`src/rtl/mem_pkg.sv`:
```
// mem_pkg: shared types, range limits and parity helper for mem_param
package mem_pkg;
  typedef enum logic [0:0] {ST_INIT = 1'b0, ST_IDLE = 1'b1} mem_state_t;
  localparam int MAX_RD_LATENCY = 4;
  localparam int MAX_DATA_WIDTH = 64;
  function automatic logic calc_parity(input logic [MAX_DATA_WIDTH-1:0] d);
    return ^d;
  endfunction
endpackage

```
`src/rtl/mem_rd_pipe.sv`:
```
// mem_rd_pipe: L-deep read pipeline shifting {valid, payload}, flushed by sync reset
//   i_valid/i_data  stage-1 capture of an accepted read
//   o_valid/o_data  last stage; payload only advances with valid, so o_data holds the last read
module mem_rd_pipe #(
  parameter int W = 8,
  parameter int L = 1
) (
  input  logic         clk,
  input  logic         reset,
  input  logic         i_valid,
  input  logic [W-1:0] i_data,
  output logic         o_valid,
  output logic [W-1:0] o_data
);
  logic [L-1:0] r_v;
  logic [W-1:0] r_d [L];
  logic [L:0]   w_vin;
  logic [W-1:0] w_din [L+1];
  always_comb begin
    w_vin = {r_v, i_valid};
    w_din[0] = i_data;
    for (int i = 0; i < L; i++) w_din[i+1] = r_d[i];
  end
  always_ff @(posedge clk)
    if (reset) begin
      r_v <= '0;
      for (int i = 0; i < L; i++) r_d[i] <= '0;
    end else begin
      r_v <= w_vin[L-1:0];
      for (int i = 0; i < L; i++) if (w_vin[i]) r_d[i] <= w_din[i];
    end
  assign o_valid = r_v[L-1];
  assign o_data  = r_d[L-1];
endmodule

```
`src/rtl/mem_param.sv`:
```
// mem_param: parametrised single-port register file with init sweep and pipelined reads
//   clk, reset (sync, active high); address/write_en/read_en/data_wr request inputs
//   data_rd/rd_valid read response; init_busy during clear sweep; req_drop flags ignored requests
//   MEM_PARITY_EN adds err_inject (corrupt stored parity) and parity_err (with rd_valid)
module mem_param import mem_pkg::*; #(
  parameter int ADDR_WIDTH = 2,
  parameter int DATA_WIDTH = 8,
  parameter int RD_LATENCY = 1
) (
  input  logic                  clk,
  input  logic                  reset,
  input  logic [ADDR_WIDTH-1:0] address,
  input  logic                  write_en,
  input  logic                  read_en,
  input  logic [DATA_WIDTH-1:0] data_wr,
`ifdef MEM_PARITY_EN
  input  logic                  err_inject,
  output logic                  parity_err,
`endif
  output logic [DATA_WIDTH-1:0] data_rd,
  output logic                  rd_valid,
  output logic                  init_busy,
  output logic                  req_drop
);
  localparam int DEPTH = 2**ADDR_WIDTH;
`ifdef MEM_PARITY_EN
  localparam int SW = DATA_WIDTH + 1;
`else
  localparam int SW = DATA_WIDTH;
`endif
  if (RD_LATENCY < 1 || RD_LATENCY > MAX_RD_LATENCY || DATA_WIDTH < 1 || DATA_WIDTH > MAX_DATA_WIDTH) begin : g_bad
    $error("mem_param: parameter out of range");
  end
  mem_state_t            r_state;
  logic [ADDR_WIDTH-1:0] r_ptr;
  logic                  r_drop;
  logic [SW-1:0]         r_mem [DEPTH];
  logic                  w_idle;
  logic [SW-1:0]         w_wr_word, w_rd_word, w_pipe_in, w_pipe_out;
  assign w_idle    = r_state == ST_IDLE;
  assign w_rd_word = r_mem[address];
`ifdef MEM_PARITY_EN
  assign w_wr_word  = {calc_parity(MAX_DATA_WIDTH'(data_wr)) ^ err_inject, data_wr};
  assign w_pipe_in  = {calc_parity(MAX_DATA_WIDTH'(w_rd_word[DATA_WIDTH-1:0])) ^ w_rd_word[DATA_WIDTH],
                       w_rd_word[DATA_WIDTH-1:0]};
  assign parity_err = rd_valid & w_pipe_out[DATA_WIDTH];
`else
  assign w_wr_word = data_wr;
  assign w_pipe_in = w_rd_word;
`endif
  always_ff @(posedge clk)
    if (reset) begin
      r_state <= ST_INIT;
      r_ptr   <= '0;
      r_drop  <= 1'b0;
    end else begin
      r_drop <= !w_idle && (write_en || read_en);
      if (!w_idle) begin
        r_ptr <= r_ptr + 1'b1;
        if (&r_ptr) r_state <= ST_IDLE;
      end
    end
  // An all-zero word also carries correct even parity, so the sweep writes '0 in both builds
  always_ff @(posedge clk)
    if (!reset) begin
      if (!w_idle) r_mem[r_ptr] <= '0;
      else if (write_en) r_mem[address] <= w_wr_word;
    end
  mem_rd_pipe #(.W(SW), .L(RD_LATENCY)) u_pipe (
    .clk     (clk),
    .reset   (reset),
    .i_valid (w_idle && read_en),
    .i_data  (w_pipe_in),
    .o_valid (rd_valid),
    .o_data  (w_pipe_out)
  );
  assign data_rd   = w_pipe_out[DATA_WIDTH-1:0];
  assign init_busy = !w_idle;
  assign req_drop  = r_drop;
endmodule

```
`config.mk`:
```
export PLATFORM = asap7
export DESIGN_NAME = mem_param
export DESIGN_NICKNAME = d
export VERILOG_FILES = /design/src/rtl/mem_pkg.sv /design/src/rtl/mem_rd_pipe.sv /design/src/rtl/mem_param.sv
export SDC_FILE = /design/constraint.sdc
export NUM_CORES = 1
export LEC_CHECK = 0
export ABC_AREA = 1
export BUFFER_PORTS_ARGS = -buffer_cell BUFx4_ASAP7_75t_R
export CAP_MARGIN = 20
export CORE_UTILIZATION = 35
export CORNER = TC
export DETAILED_ROUTE_END_ITERATION = 10
export PLACE_DENSITY = 0.6
export REMOVE_ABC_BUFFERS = 1
export SLEW_MARGIN = 5
export SYNTH_ARGS = -nofsm -noshare
export SYNTH_HDL_FRONTEND = slang
export SYNTH_SLANG_ARGS = --single-unit
```
`constraint.sdc`:
```
# times in ps, capacitances in fF
create_clock -name clk -period 219 [get_ports clk]
set_input_delay 21.9 -clock clk [delete_from_list [all_inputs] [get_ports clk]]
set_output_delay 21.9 -clock clk [all_outputs]
set_load 1 [all_outputs]
```
; ---- After elaboration in Yosys (flattened, before gate mapping)
; Memories as Yosys holds them, arrays and structs flattened.
; Cells that the tools add are included.
[totals]
regBits = 5
latch_bits = 0
mem_bits_rw = 40
mem_bits_ro = 0
in_bits = 14
output_inout_bits = 11
wordCells = 33
memories = 2
[mem_list]
columns = memory, words, word_bits, read_ports, rd_ports_with_merged_regs, write_ports, line
row1 = r_mem, 4, 8, 1, 0, 1, mem_param.sv:37  ; logic [SW-1:0] r_mem [DEPTH];
row2 = u_pipe.r_d, 1, 8, 1, 0, 1, mem_rd_pipe.sv:16  ; logic [W-1:0] r_d [L];
[op_classes]
addsub = 1
n_mul = 0
div = 0
magnitude_cmp = 0
n_eq_ne = 0
shifts = 0
mux = 19
bitwise_logic = 0
n_reduce_logical = 7
[op_table]
columns = op, count
row1 = 1-bit 2-to-1 mux, 16
row2 = 8-bit 2-to-1 mux, 2
row3 = 8-bit OR reduction, 2
row4 = 2-bit by 1-bit adder with 2-bit output (second input constant), 1
row5 = 1-bit logical AND, 2
row6 = 2-bit 2-to-1 mux, 1
row7 = 2-bit AND reduction, 1
row8 = 1-bit zero test, 1
row9 = 1-bit logical OR, 1

; ---- Longest topological paths before layout
; Gate-level depths: netlist (run 1).
[depth]
ltp_word = 6
ltp_mapped = 8
depth_no_buf = 6

; ---- Hierarchy
; Synthesis (run 1) repeated with hierarchy kept, for this count alone.
[unflattened]
cells_unflattened = 316
area_unflattened_um2 = 41.436
[modules_own_cells]
columns = mod, n_inst, cells_each, area_per_inst_um2, seq_area_each_um2
row1 = mem_param, 1, 270, 35.182, 10.498
row2 = mem_rd_pipe, 1, 46, 6.255, 2.624

; ---- Worst setup path before layout (run 1)
; Ideal clock, no wire load.
[synth_timing]
path_type = flip-flop to flip-flop
from = reg r_state
to = mem r_mem[0][0] (netlist bit)
setup_ps = 20.3
arrival_ps = 234.3
required_ps = 198.7
setup_slack_ps = -35.7
stages_incl_launch_ff = 9
n_path_buf = 3
synth_period_minus_slack_ps = 254.7
cell_sequence = DFFHQNx1 BUFx12f INVx6 AO21x2 AOI21x1 BUFx4f BUFx8 NAND3x1 NAND2x2
[synth_between]
elab_chain_cells = 5
elab_cells_between_ends = 10
cone_classes = 9 x mux / 1 x reduce/logical
[synth_lines]
columns = element, line
row1 = start: declaration, mem_param.sv:34  ; mem_state_t r_state;
row2 = start signal: assignment, mem_param.sv:53  ; r_state <= ST_INIT;
row3 = start signal: assignment, mem_param.sv:60  ; if (&r_ptr) r_state <= ST_IDLE;
row4 = 1-bit 2-to-1 mux, mem_param.sv:66  ; if (!w_idle) r_mem[r_ptr] <= '0;
row5 = 1-bit 2-to-1 mux, mem_param.sv:65  ; if (!reset) begin
row6 = 1-bit 2-to-1 mux (implied by the code), mem_param.sv:67  ; else if (write_en) r_mem[address] <= w_wr_word;
row7 = 8-bit OR reduction (no source line), --
row8 = 8-bit 2-to-1 mux (no source line) (tied with other cells), --
row9 = end: declaration, mem_param.sv:37
; Several ways; a longest one is shown, not always the timed one.

; ---- Worst setup path after layout (run 1)
[layout_timing]
from = reg r_state
to = mem r_mem[1][1] (netlist bit)
; The elaborated chain is that of the path after synthesis.

==> flow_metrics.tcl, run 1 <==
set metrics [dict create \
    n_antenna_cell 0 \
    rsz0062_at_grt "true" \
    power_density_mw_per_mm2 11200 \
    cpPeakStageDelay_ps 78 \
    start_util 0.356 \
    layout_commonest_cell "INVx1" \
    clockBufferDepth 2 \
    io_pins 25 \
    die_y_um 12.7 \
    finalSetupViolCount 33 \
    syn_inst 307 \
    slew_headroom 0.834 \
    instances_no_fill 435 \
    min_path_type "in2reg" \
    syn_avg_cell_area_sq_um 0.130 \
    drc 0 \
    grt.total_usage 0.0549 \
    grt_max_degree 17 \
    cts-root-buf "BUFx4" \
    numCtsBuffers 5 \
    synth_xor_area_frac 0 \
    synth-compound-area-share 0.229 \
    place_congestion 0.504 \
    p_leak_uw 0.0443 \
    vias_per_cell 5.91 \
    power_uw 530 \
    arrival_ps 275 \
    grt_overflow 0 \
    yosys_warnings 1 \
    fin_ws_ps -8.64 \
    fin_crit_sh 1.04 \
    cts_tree "built" \
    clk_latency_ps 58 \
    path_class "reg2reg" \
    nNetsFinal 370 \
    placed_cells 420 \
    synth_fa_ha_area_frac 0 \
    core_area_sq_um 112 \
    die-area_sq_um 161 \
    grt_pass1_wl_um 1140 \
    post-dp-hpwl_um 517 \
    startpoint_type "flip-flop" \
    fin_skew_ps 3.67 \
    dieWidth_um 12.7 \
    grt_pass1_vias 2442 \
    worst_slew_pin_slew_ps 53.1 \
    slew_viol_final 0 \
    status "complete, but fails checks" \
    wirelength_um 699 \
    cp_cell_sequence "INVx6, BUFx6f, NAND3x1, AOI21x1, BUFx6f, NAND3x1, NAND2x2" \
    vias 2570 \
    critical_path.max_fanout 10 \
    ant_nets 0 \
    synthesis.area_sq_um 39.9 \
    violations "negative setup slack" \
    path_clk_slew_ps 27 \
    maxCapViolations 0 \
    ys_seq_elements 45 \
    yosys.area_share.simple 0.324 \
    max-vdd-ir-drop_mv 3.66 \
    postLayoutCoreUtil 0.424 \
    post-route-min-period_ps 228 \
    first_iter_violations 33 \
    htreeDepth 2 \
    post_drt_wl_per_cell_um 1.61 \
    drt_pre_antenna_iters 2 \
    critPathSlowestCell "DFFHQNx2" \
    layout_common_cells "INVx1, DFFHQNx1, OAI21x1" \
    cp-end-kind "flip-flop" \
    io_buffers 24 \
    finalHoldViolations 0 \
    ys_seq_area_frac 0.329 \
    worst_ep_required_time_ps 266 \
    rows 39 \
    area_growth_pct 19.0 \
    ys_types 27 \
    synth_comb_area_leader "simple AND/OR/NAND/NOR gates" \
    max_freq_mhz 4390 \
    cts_sinks 45 \
    drive_gt1_frac 0.308 \
]
[metal layers]
metal / routed length (um) / track usage / vias up
M7: 0 / 0 / -
M1: - / - / 1084
M5: 23 / 0.0205 / 0
M3: 355 / 0.114 / 67
M6: 0 / 0 / 0
M4: 30 / 0.0110 / 19
M2: 290 / 0.121 / 1400
[sequential cells by signal (all words and copies together) (netlist names)]
name	cells
r_mem	32
u_pipe.r_d	8
r_ptr	2
r_state	1
req_drop	1
u_pipe.o_valid	1
[final timing paths]
path / start / to / slack (ps) / cells after the start
min reg2reg: r_mem[2][4] / r_mem[2][4] / 60 / 3
max: r_state / r_mem[1][1] / -9 / 7
min: write_en / req_drop / 5 / 2
max reg2reg: r_state / r_mem[1][1] / -9 / 7
[synth_stat cells, drive strengths merged]
cell type  number  area, sq um
NOR2           17         1.55
AOI21           4        0.467
AND3           11        0.962
OR3             1       0.0875
DFFHQN         45         13.1
OA211           1        0.117
OA21            8        0.816
AND2            1       0.0875
NAND3          34         5.45
OAI21          40         4.67
NAND2          37         4.46
INV            50         2.32
BUF            21         2.39
AO21           35         3.08
NOR3            2        0.321
[kinds of logic (layout without fill, tap and decap cells)]
kind of cell	Yosys count	after routing
AO/OA/AOI/OAI	88	88
flip-flops	45	45
AND/OR/NAND/NOR	103	103
buffers and inverters	71	121
[final cells by class]
cell class                 count  area [sq um]
sequential                    45          13.1
tap                           78          2.27
timing repair buffer          63          6.91
clock buffer                   6         0.583
fill                         601          64.5
multi-input combinational    191          22.1
inverter                      50          2.32
clock inverter                 2         0.175
[stage by stage]
step	setup TNS, ps	area [sq um]	hold slack, ps	setup slack [ps]
2_1_floorplan	-5519	37.5	35.0	-169
6_report	-162	47.5	4.70	-8.64
3_3_place_gp	-106	45.9	61.7	-6.56
3_5_place_dp	-144	45.9	61.9	-8.04
4_1_cts	-108	47.0	0.914	-6.62
5_1_grt	-380	47.5	2.65	-15.0
[what timing repair did]
action                                 in CTS  in global routing
setup buffers                               2                  2
pin swaps                                   3                 44
hold buffers                                0                  1
setup endpoints to repair                  31                 33
cloned                                      0                  2
gates resized for setup                     3                  5
endpoints found under the hold margin       0                  1
[worst max-delay path, delay by kind of cell (launching register included)]
| family | cells | cell delay [ps] |
|---|---|---|
| buffers and inverters | 3 | 66 |
| flip-flops | 1 | 78 |
| AO/OA/AOI/OAI | 1 | 18 |
| AND/OR/NAND/NOR | 3 | 46 |
[where the power goes]
group | switching (uW) | leakage [uW] | total (uW) | internal (uW)
clock | 85.7 | 0.000870 | 137 | 50.9
sequential | 3.59 | 0.00994 | 256 | 252
combinational | 83.5 | 0.0335 | 138 | 54.4
total | 173 | 0.0443 | 530 | 357
No activity file was read; power rests on OpenSTA's default activity.
==> run 2, diff against run 1 <==
Settings changed: PLACE_DENSITY 0.6 to unset, PLACE_DENSITY_LB_ADDON set to 0.2.
==> flow_metrics.tcl, run 2 (synthesis results as in run 1) <==
set metrics [dict create \
    finalHoldViolations 0 \
    area_growth_pct 18.6 \
    die-area_sq_um 161 \
    p_clk_frac 0.286 \
    fin_area_sq_um 47.3 \
    startpoint_type "flip-flop" \
    drc 0 \
    cp-end-kind "flip-flop" \
    path_class "reg2reg" \
    r2r_cells 6 \
    fin_ws_ps -8.10 \
    whs_ps 2.46 \
    p_leak_uw 0.0439 \
    vias 2584 \
    drt_pre_antenna_iters 3 \
    cts-root-buf "BUFx4" \
    io_buffers 24 \
    place_congestion 0.533 \
    arrival_ps 274 \
    post-route-min-period_ps 227 \
    grt_pass1_vias 2422 \
    io_pins 25 \
    reg2reg_setup_slack_ps -8 \
    rows 39 \
    max_freq_mhz 4400 \
    max-vdd-ir-drop_mv 3.76 \
    fin_tns_setup_ps -144 \
    placed_cell_area_sq_um 45.8 \
    slew_viol_final 0 \
    holdPathStages 2 \
    dieWidth_um 12.7 \
    instances_no_fill 430 \
    min_path_type "in2reg" \
    drive_gt1_frac 0.295 \
    layout_commonest_cell "INVx1" \
    maxCapViolations 0 \
    htreeDepth 2 \
    die_y_um 12.7 \
    largest_reg_flops 32 \
    core_area_sq_um 112 \
    fin_crit_sh 1.04 \
    finalSetupViolCount 31 \
    p_comb_frac 0.252 \
    start_util 0.356 \
    grt_overflow 0 \
    worst_slew_pin_slew_ps 62.5 \
    ant_nets 0 \
    cts_sinks 45 \
    status "complete, but fails checks" \
    critical_path.max_fanout 7 \
    reg.largest.list "r_mem x32, u_pipe.r_d x8, r_ptr x2" \
    pwr-share-seq 0.462 \
    reg2reg_from "r_state" \
    clockBufferDepth 2 \
    post_drt_wl_per_cell_um 1.74 \
    vias_per_cell 6.01 \
    n_antenna_cell 0 \
    grt_pass1_wl_um 1220 \
    worst_ep_required_time_ps 266 \
    power_density_mw_per_mm2 11700 \
    clk_latency_ps 58 \
    fin_skew_ps 3.44 \
    first_iter_violations 45 \
    violations "negative setup slack" \
    worst_hold_path.endpoint "req_drop" \
    r2r-end "r_mem[1][0]" \
    slew_headroom 0.805 \
    post-dp-hpwl_um 532 \
    netSwitchingFraction 0.316 \
    grt.total_usage 0.0600 \
    path_clk_slew_ps 27 \
    numCtsBuffers 5 \
    placed_cells 419 \
    internal_power_uw 377 \
    p_sw_uw 175 \
    largest_register "r_mem" \
    wirelength_um 748 \
    rsz0062_at_grt "true" \
    grt_max_degree 19 \
    layout_common_cells "INVx1, DFFHQNx1, OAI21x1" \
    hp-start "read_en" \
    cts_tree "built" \
    cts.hold.buffers_added 0 \
    nNetsFinal 365 \
]
[run 2: power groups by stage]
stage | registers, uW | clock network, uW | logic, uW
finish | 255 | 158 | 139
global route | 255 | 168 | 146
CTS | 255 | 161 | 141
detailed placement | 266 | 0 | 136
global placement | 266 | 0 | 136
floorplan | 268 | 0 | 78.4
[run 2: worst max-delay path: stages, from the launching register on]
cell and delay, ps:
DFFHQNx1 75, INVx6 16, AO21x2 34, AOI21x1 30
BUFx6f 30, NAND3x1 15, NAND2x2 12
[run 2: what timing repair did]
item	CTS	global route
pin swaps	4	1
resized for setup	9	0
cloned	1	0
setup endpoints to repair	33	41
setup buffers	2	0
[run 2: worst max path at each step]
stage	from	to	slack [ps]
global placement	r_state	r_mem[1][6]	-7
CTS	r_state	r_mem[1][0]	-8
global route	r_state	r_mem[1][0]	-14
finish	r_state	r_mem[1][0]	-8
detailed placement	r_state	r_mem[1][4]	-9
floorplan	r_state	r_mem[2][6]	-169
[run 2: layer usage]
| layer | part of all wire | vias up | routed length, um | GRT usage |
|---|---|---|---|---|
| M7 | 0 | - | 0 | 0 |
| M5 | 0.021 | 0 | 16 | 0.0147 |
| M6 | 0 | 0 | 0 | 0 |
| M3 | 0.50 | 68 | 377 | 0.123 |
| M2 | 0.43 | 1422 | 318 | 0.138 |
| M4 | 0.047 | 21 | 35 | 0.0155 |
| M1 | - | 1073 | - | - |
[run 2: final cells by class]
type | instances | area [sq um]
Clock buffer | 7 | 0.831
Clock inverter | 1 | 0.102
Fill cell | 596 | 64.7
Inverter | 50 | 2.32
Multi-Input combinational cell | 191 | 22.2
Sequential cell | 45 | 13.1
Tap cell | 78 | 2.27
Timing Repair Buffer | 58 | 6.47
[run 2: per-stage QoR]
step | power (uW) | utilization | setup WS [ps]
after detailed placement | 402 | 0.408 | -8.87
after global routing | 569 | 0.422 | -14.5
final | 552 | 0.422 | -8.10
after floorplan | 347 | - | -169
after CTS | 557 | 0.422 | -7.92
after global placement | 401 | 0.408 | -6.83
==> run 3, diff against run 2 <==
Settings changed: PLACE_DENSITY set to 0.55, PLACE_DENSITY_LB_ADDON 0.2 to unset.
==> flow_metrics.tcl, run 3 (synthesis results as in run 1) <==
set metrics [dict create \
    finalSetupViolCount 18 \
    critical_path.max_fanout 10 \
    cts_tree "built" \
    layout_commonest_cell "INVx1" \
    grt_max_degree 25 \
    reg.largest.list "r_mem x32, u_pipe.r_d x8, r_ptr x2" \
    slew_headroom 0.818 \
    post_drt_wl_per_cell_um 1.67 \
    start_util 0.356 \
    htreeDepth 2 \
    power_uw 529 \
    ant_nets 0 \
    drc 0 \
    io_pins 25 \
    reg2reg_from "r_state" \
    post-dp-hpwl_um 515 \
    worst_ep_required_time_ps 265 \
    layout_common_cells "INVx1, DFFHQNx1, OAI21x1" \
    violations "negative setup slack" \
    nNetsFinal 363 \
    reg2reg_setup_slack_ps -5 \
    place_congestion 0.523 \
    placed_cells 417 \
    wirelength_um 716 \
    drive_gt1_frac 0.291 \
    finalHoldViolations 0 \
    max-vdd-ir-drop_mv 4.03 \
    holdPathStages 2 \
    whs_ps 3.80 \
    grt_pass1_wl_um 1170 \
    min_path_type "in2reg" \
    r2r-end "r_mem[1][0]" \
    hp-start "read_en" \
    n_antenna_cell 0 \
    post-route-min-period_ps 224 \
    dieWidth_um 12.7 \
    core_area_sq_um 112 \
    rows 39 \
    drt_pre_antenna_iters 3 \
    r2r_cells 7 \
    fin_ws_ps -4.56 \
    clockBufferDepth 2 \
    path_clk_slew_ps 26 \
    io_buffers 24 \
    max_freq_mhz 4470 \
    m4_length_um 33 \
    m2_length_um 315 \
    rsz0062_at_grt "true" \
    p_leak_uw 0.0435 \
    multi_input_area_sq_um 22.2 \
    grt_pass1_vias 2414 \
    nFillCells 579 \
    grt.total_usage 0.0560 \
    instances_no_fill 428 \
    final-seq-area_sq_um 13.1 \
    power_density_mw_per_mm2 11300 \
    status "complete, but fails checks" \
    numCtsBuffers 5 \
    postLayoutCoreUtil 0.420 \
    startpoint_type "flip-flop" \
    maxCapViolations 0 \
    clk_latency_ps 57 \
    worst_slew_pin_slew_ps 58.2 \
    fin_skew_ps 3.24 \
    fin_crit_sh 1.02 \
    largest_register "r_mem" \
    path_class "reg2reg" \
    fin_tns_setup_ps -47.9 \
    slew_viol_final 0 \
    vias_per_cell 5.86 \
    largest_reg_flops 32 \
    top_layer_used "M5" \
    die_y_um 12.7 \
    grt_overflow 0 \
    dr_wl_m3_um 351 \
    worst_hold_path.endpoint "req_drop" \
    cp-end-kind "flip-flop" \
    die-area_sq_um 161 \
    area_growth_pct 17.9 \
    vias 2507 \
    cts_sinks 45 \
    cts.hold.buffers_added 0 \
    first_iter_violations 61 \
    arrival_ps 269 \
    cts-root-buf "BUFx4" \
]
## run 3: cell types whose count changed in the layout (fill, tap and decap cells not counted), sizes merged
cell | before | now
BUF | 65 | 63
## run 3: worst max path at each step
stage	slack, ps	depth (start not counted)	startpoint	endpoint
after floorplan	-169	5	r_state	r_mem[2][6]
after CTS	-3	7	r_state	r_mem[1][6]
after global placement	-5	6	r_state	r_mem[1][6]
final	-5	7	r_state	r_mem[1][0]
after detailed placement	-8	6	r_state	r_mem[1][2]
after global routing	-13	8	r_state	r_mem[0][4]
## run 3: area by class of cell
cell class / instances / area share
tap: 78 / 0.0484
multi-input combinational: 191 / 0.472
sequential: 45 / 0.279
timing repair buffer: 56 / 0.135
clock buffer: 7 / 0.0149
clock inverter: 1 / 0.00155
inverter: 50 / 0.0493
## run 3: power by group
group          leakage, uW  switching [uW]  internal [uW]  total [uW]
clock network     0.000878            80.5           56.2         137
registers          0.00988            2.98            252         255
logic               0.0328            84.3           53.1         137
## run 3: what timing repair did
action / 4_1_cts / 5_1_grt
setup buffers: 1 / 1
gates resized for setup: 2 / 6
cloned: 0 / 1
setup endpoints to repair: 33 / 41
## run 3: metrics by stage
step / cell area [sq um] / setup WS, ps
finish: 47.0 / -4.56
global route: 47.0 / -13.2
CTS: 46.6 / -3.07
detailed placement: 45.7 / -7.68
global placement: 45.7 / -5.43
floorplan: 37.5 / -169
## run 3: per-layer routing
metal,track usage,vias to the layer above
M1,-,1070
M2,0.133,1350
M3,0.113,69
M4,0.0135,18
M5,0.0124,0
M6,0,0
M7,0,-
## run 3: worst max-delay path, stage by stage (launching register included)
cell and delay, ps:
DFFHQNx1 58, BUFx3 25, INVx6 10, AO21x2 32, AOI21x1 22, BUFx6f 30, NAND3x1 18, NAND2x2 13
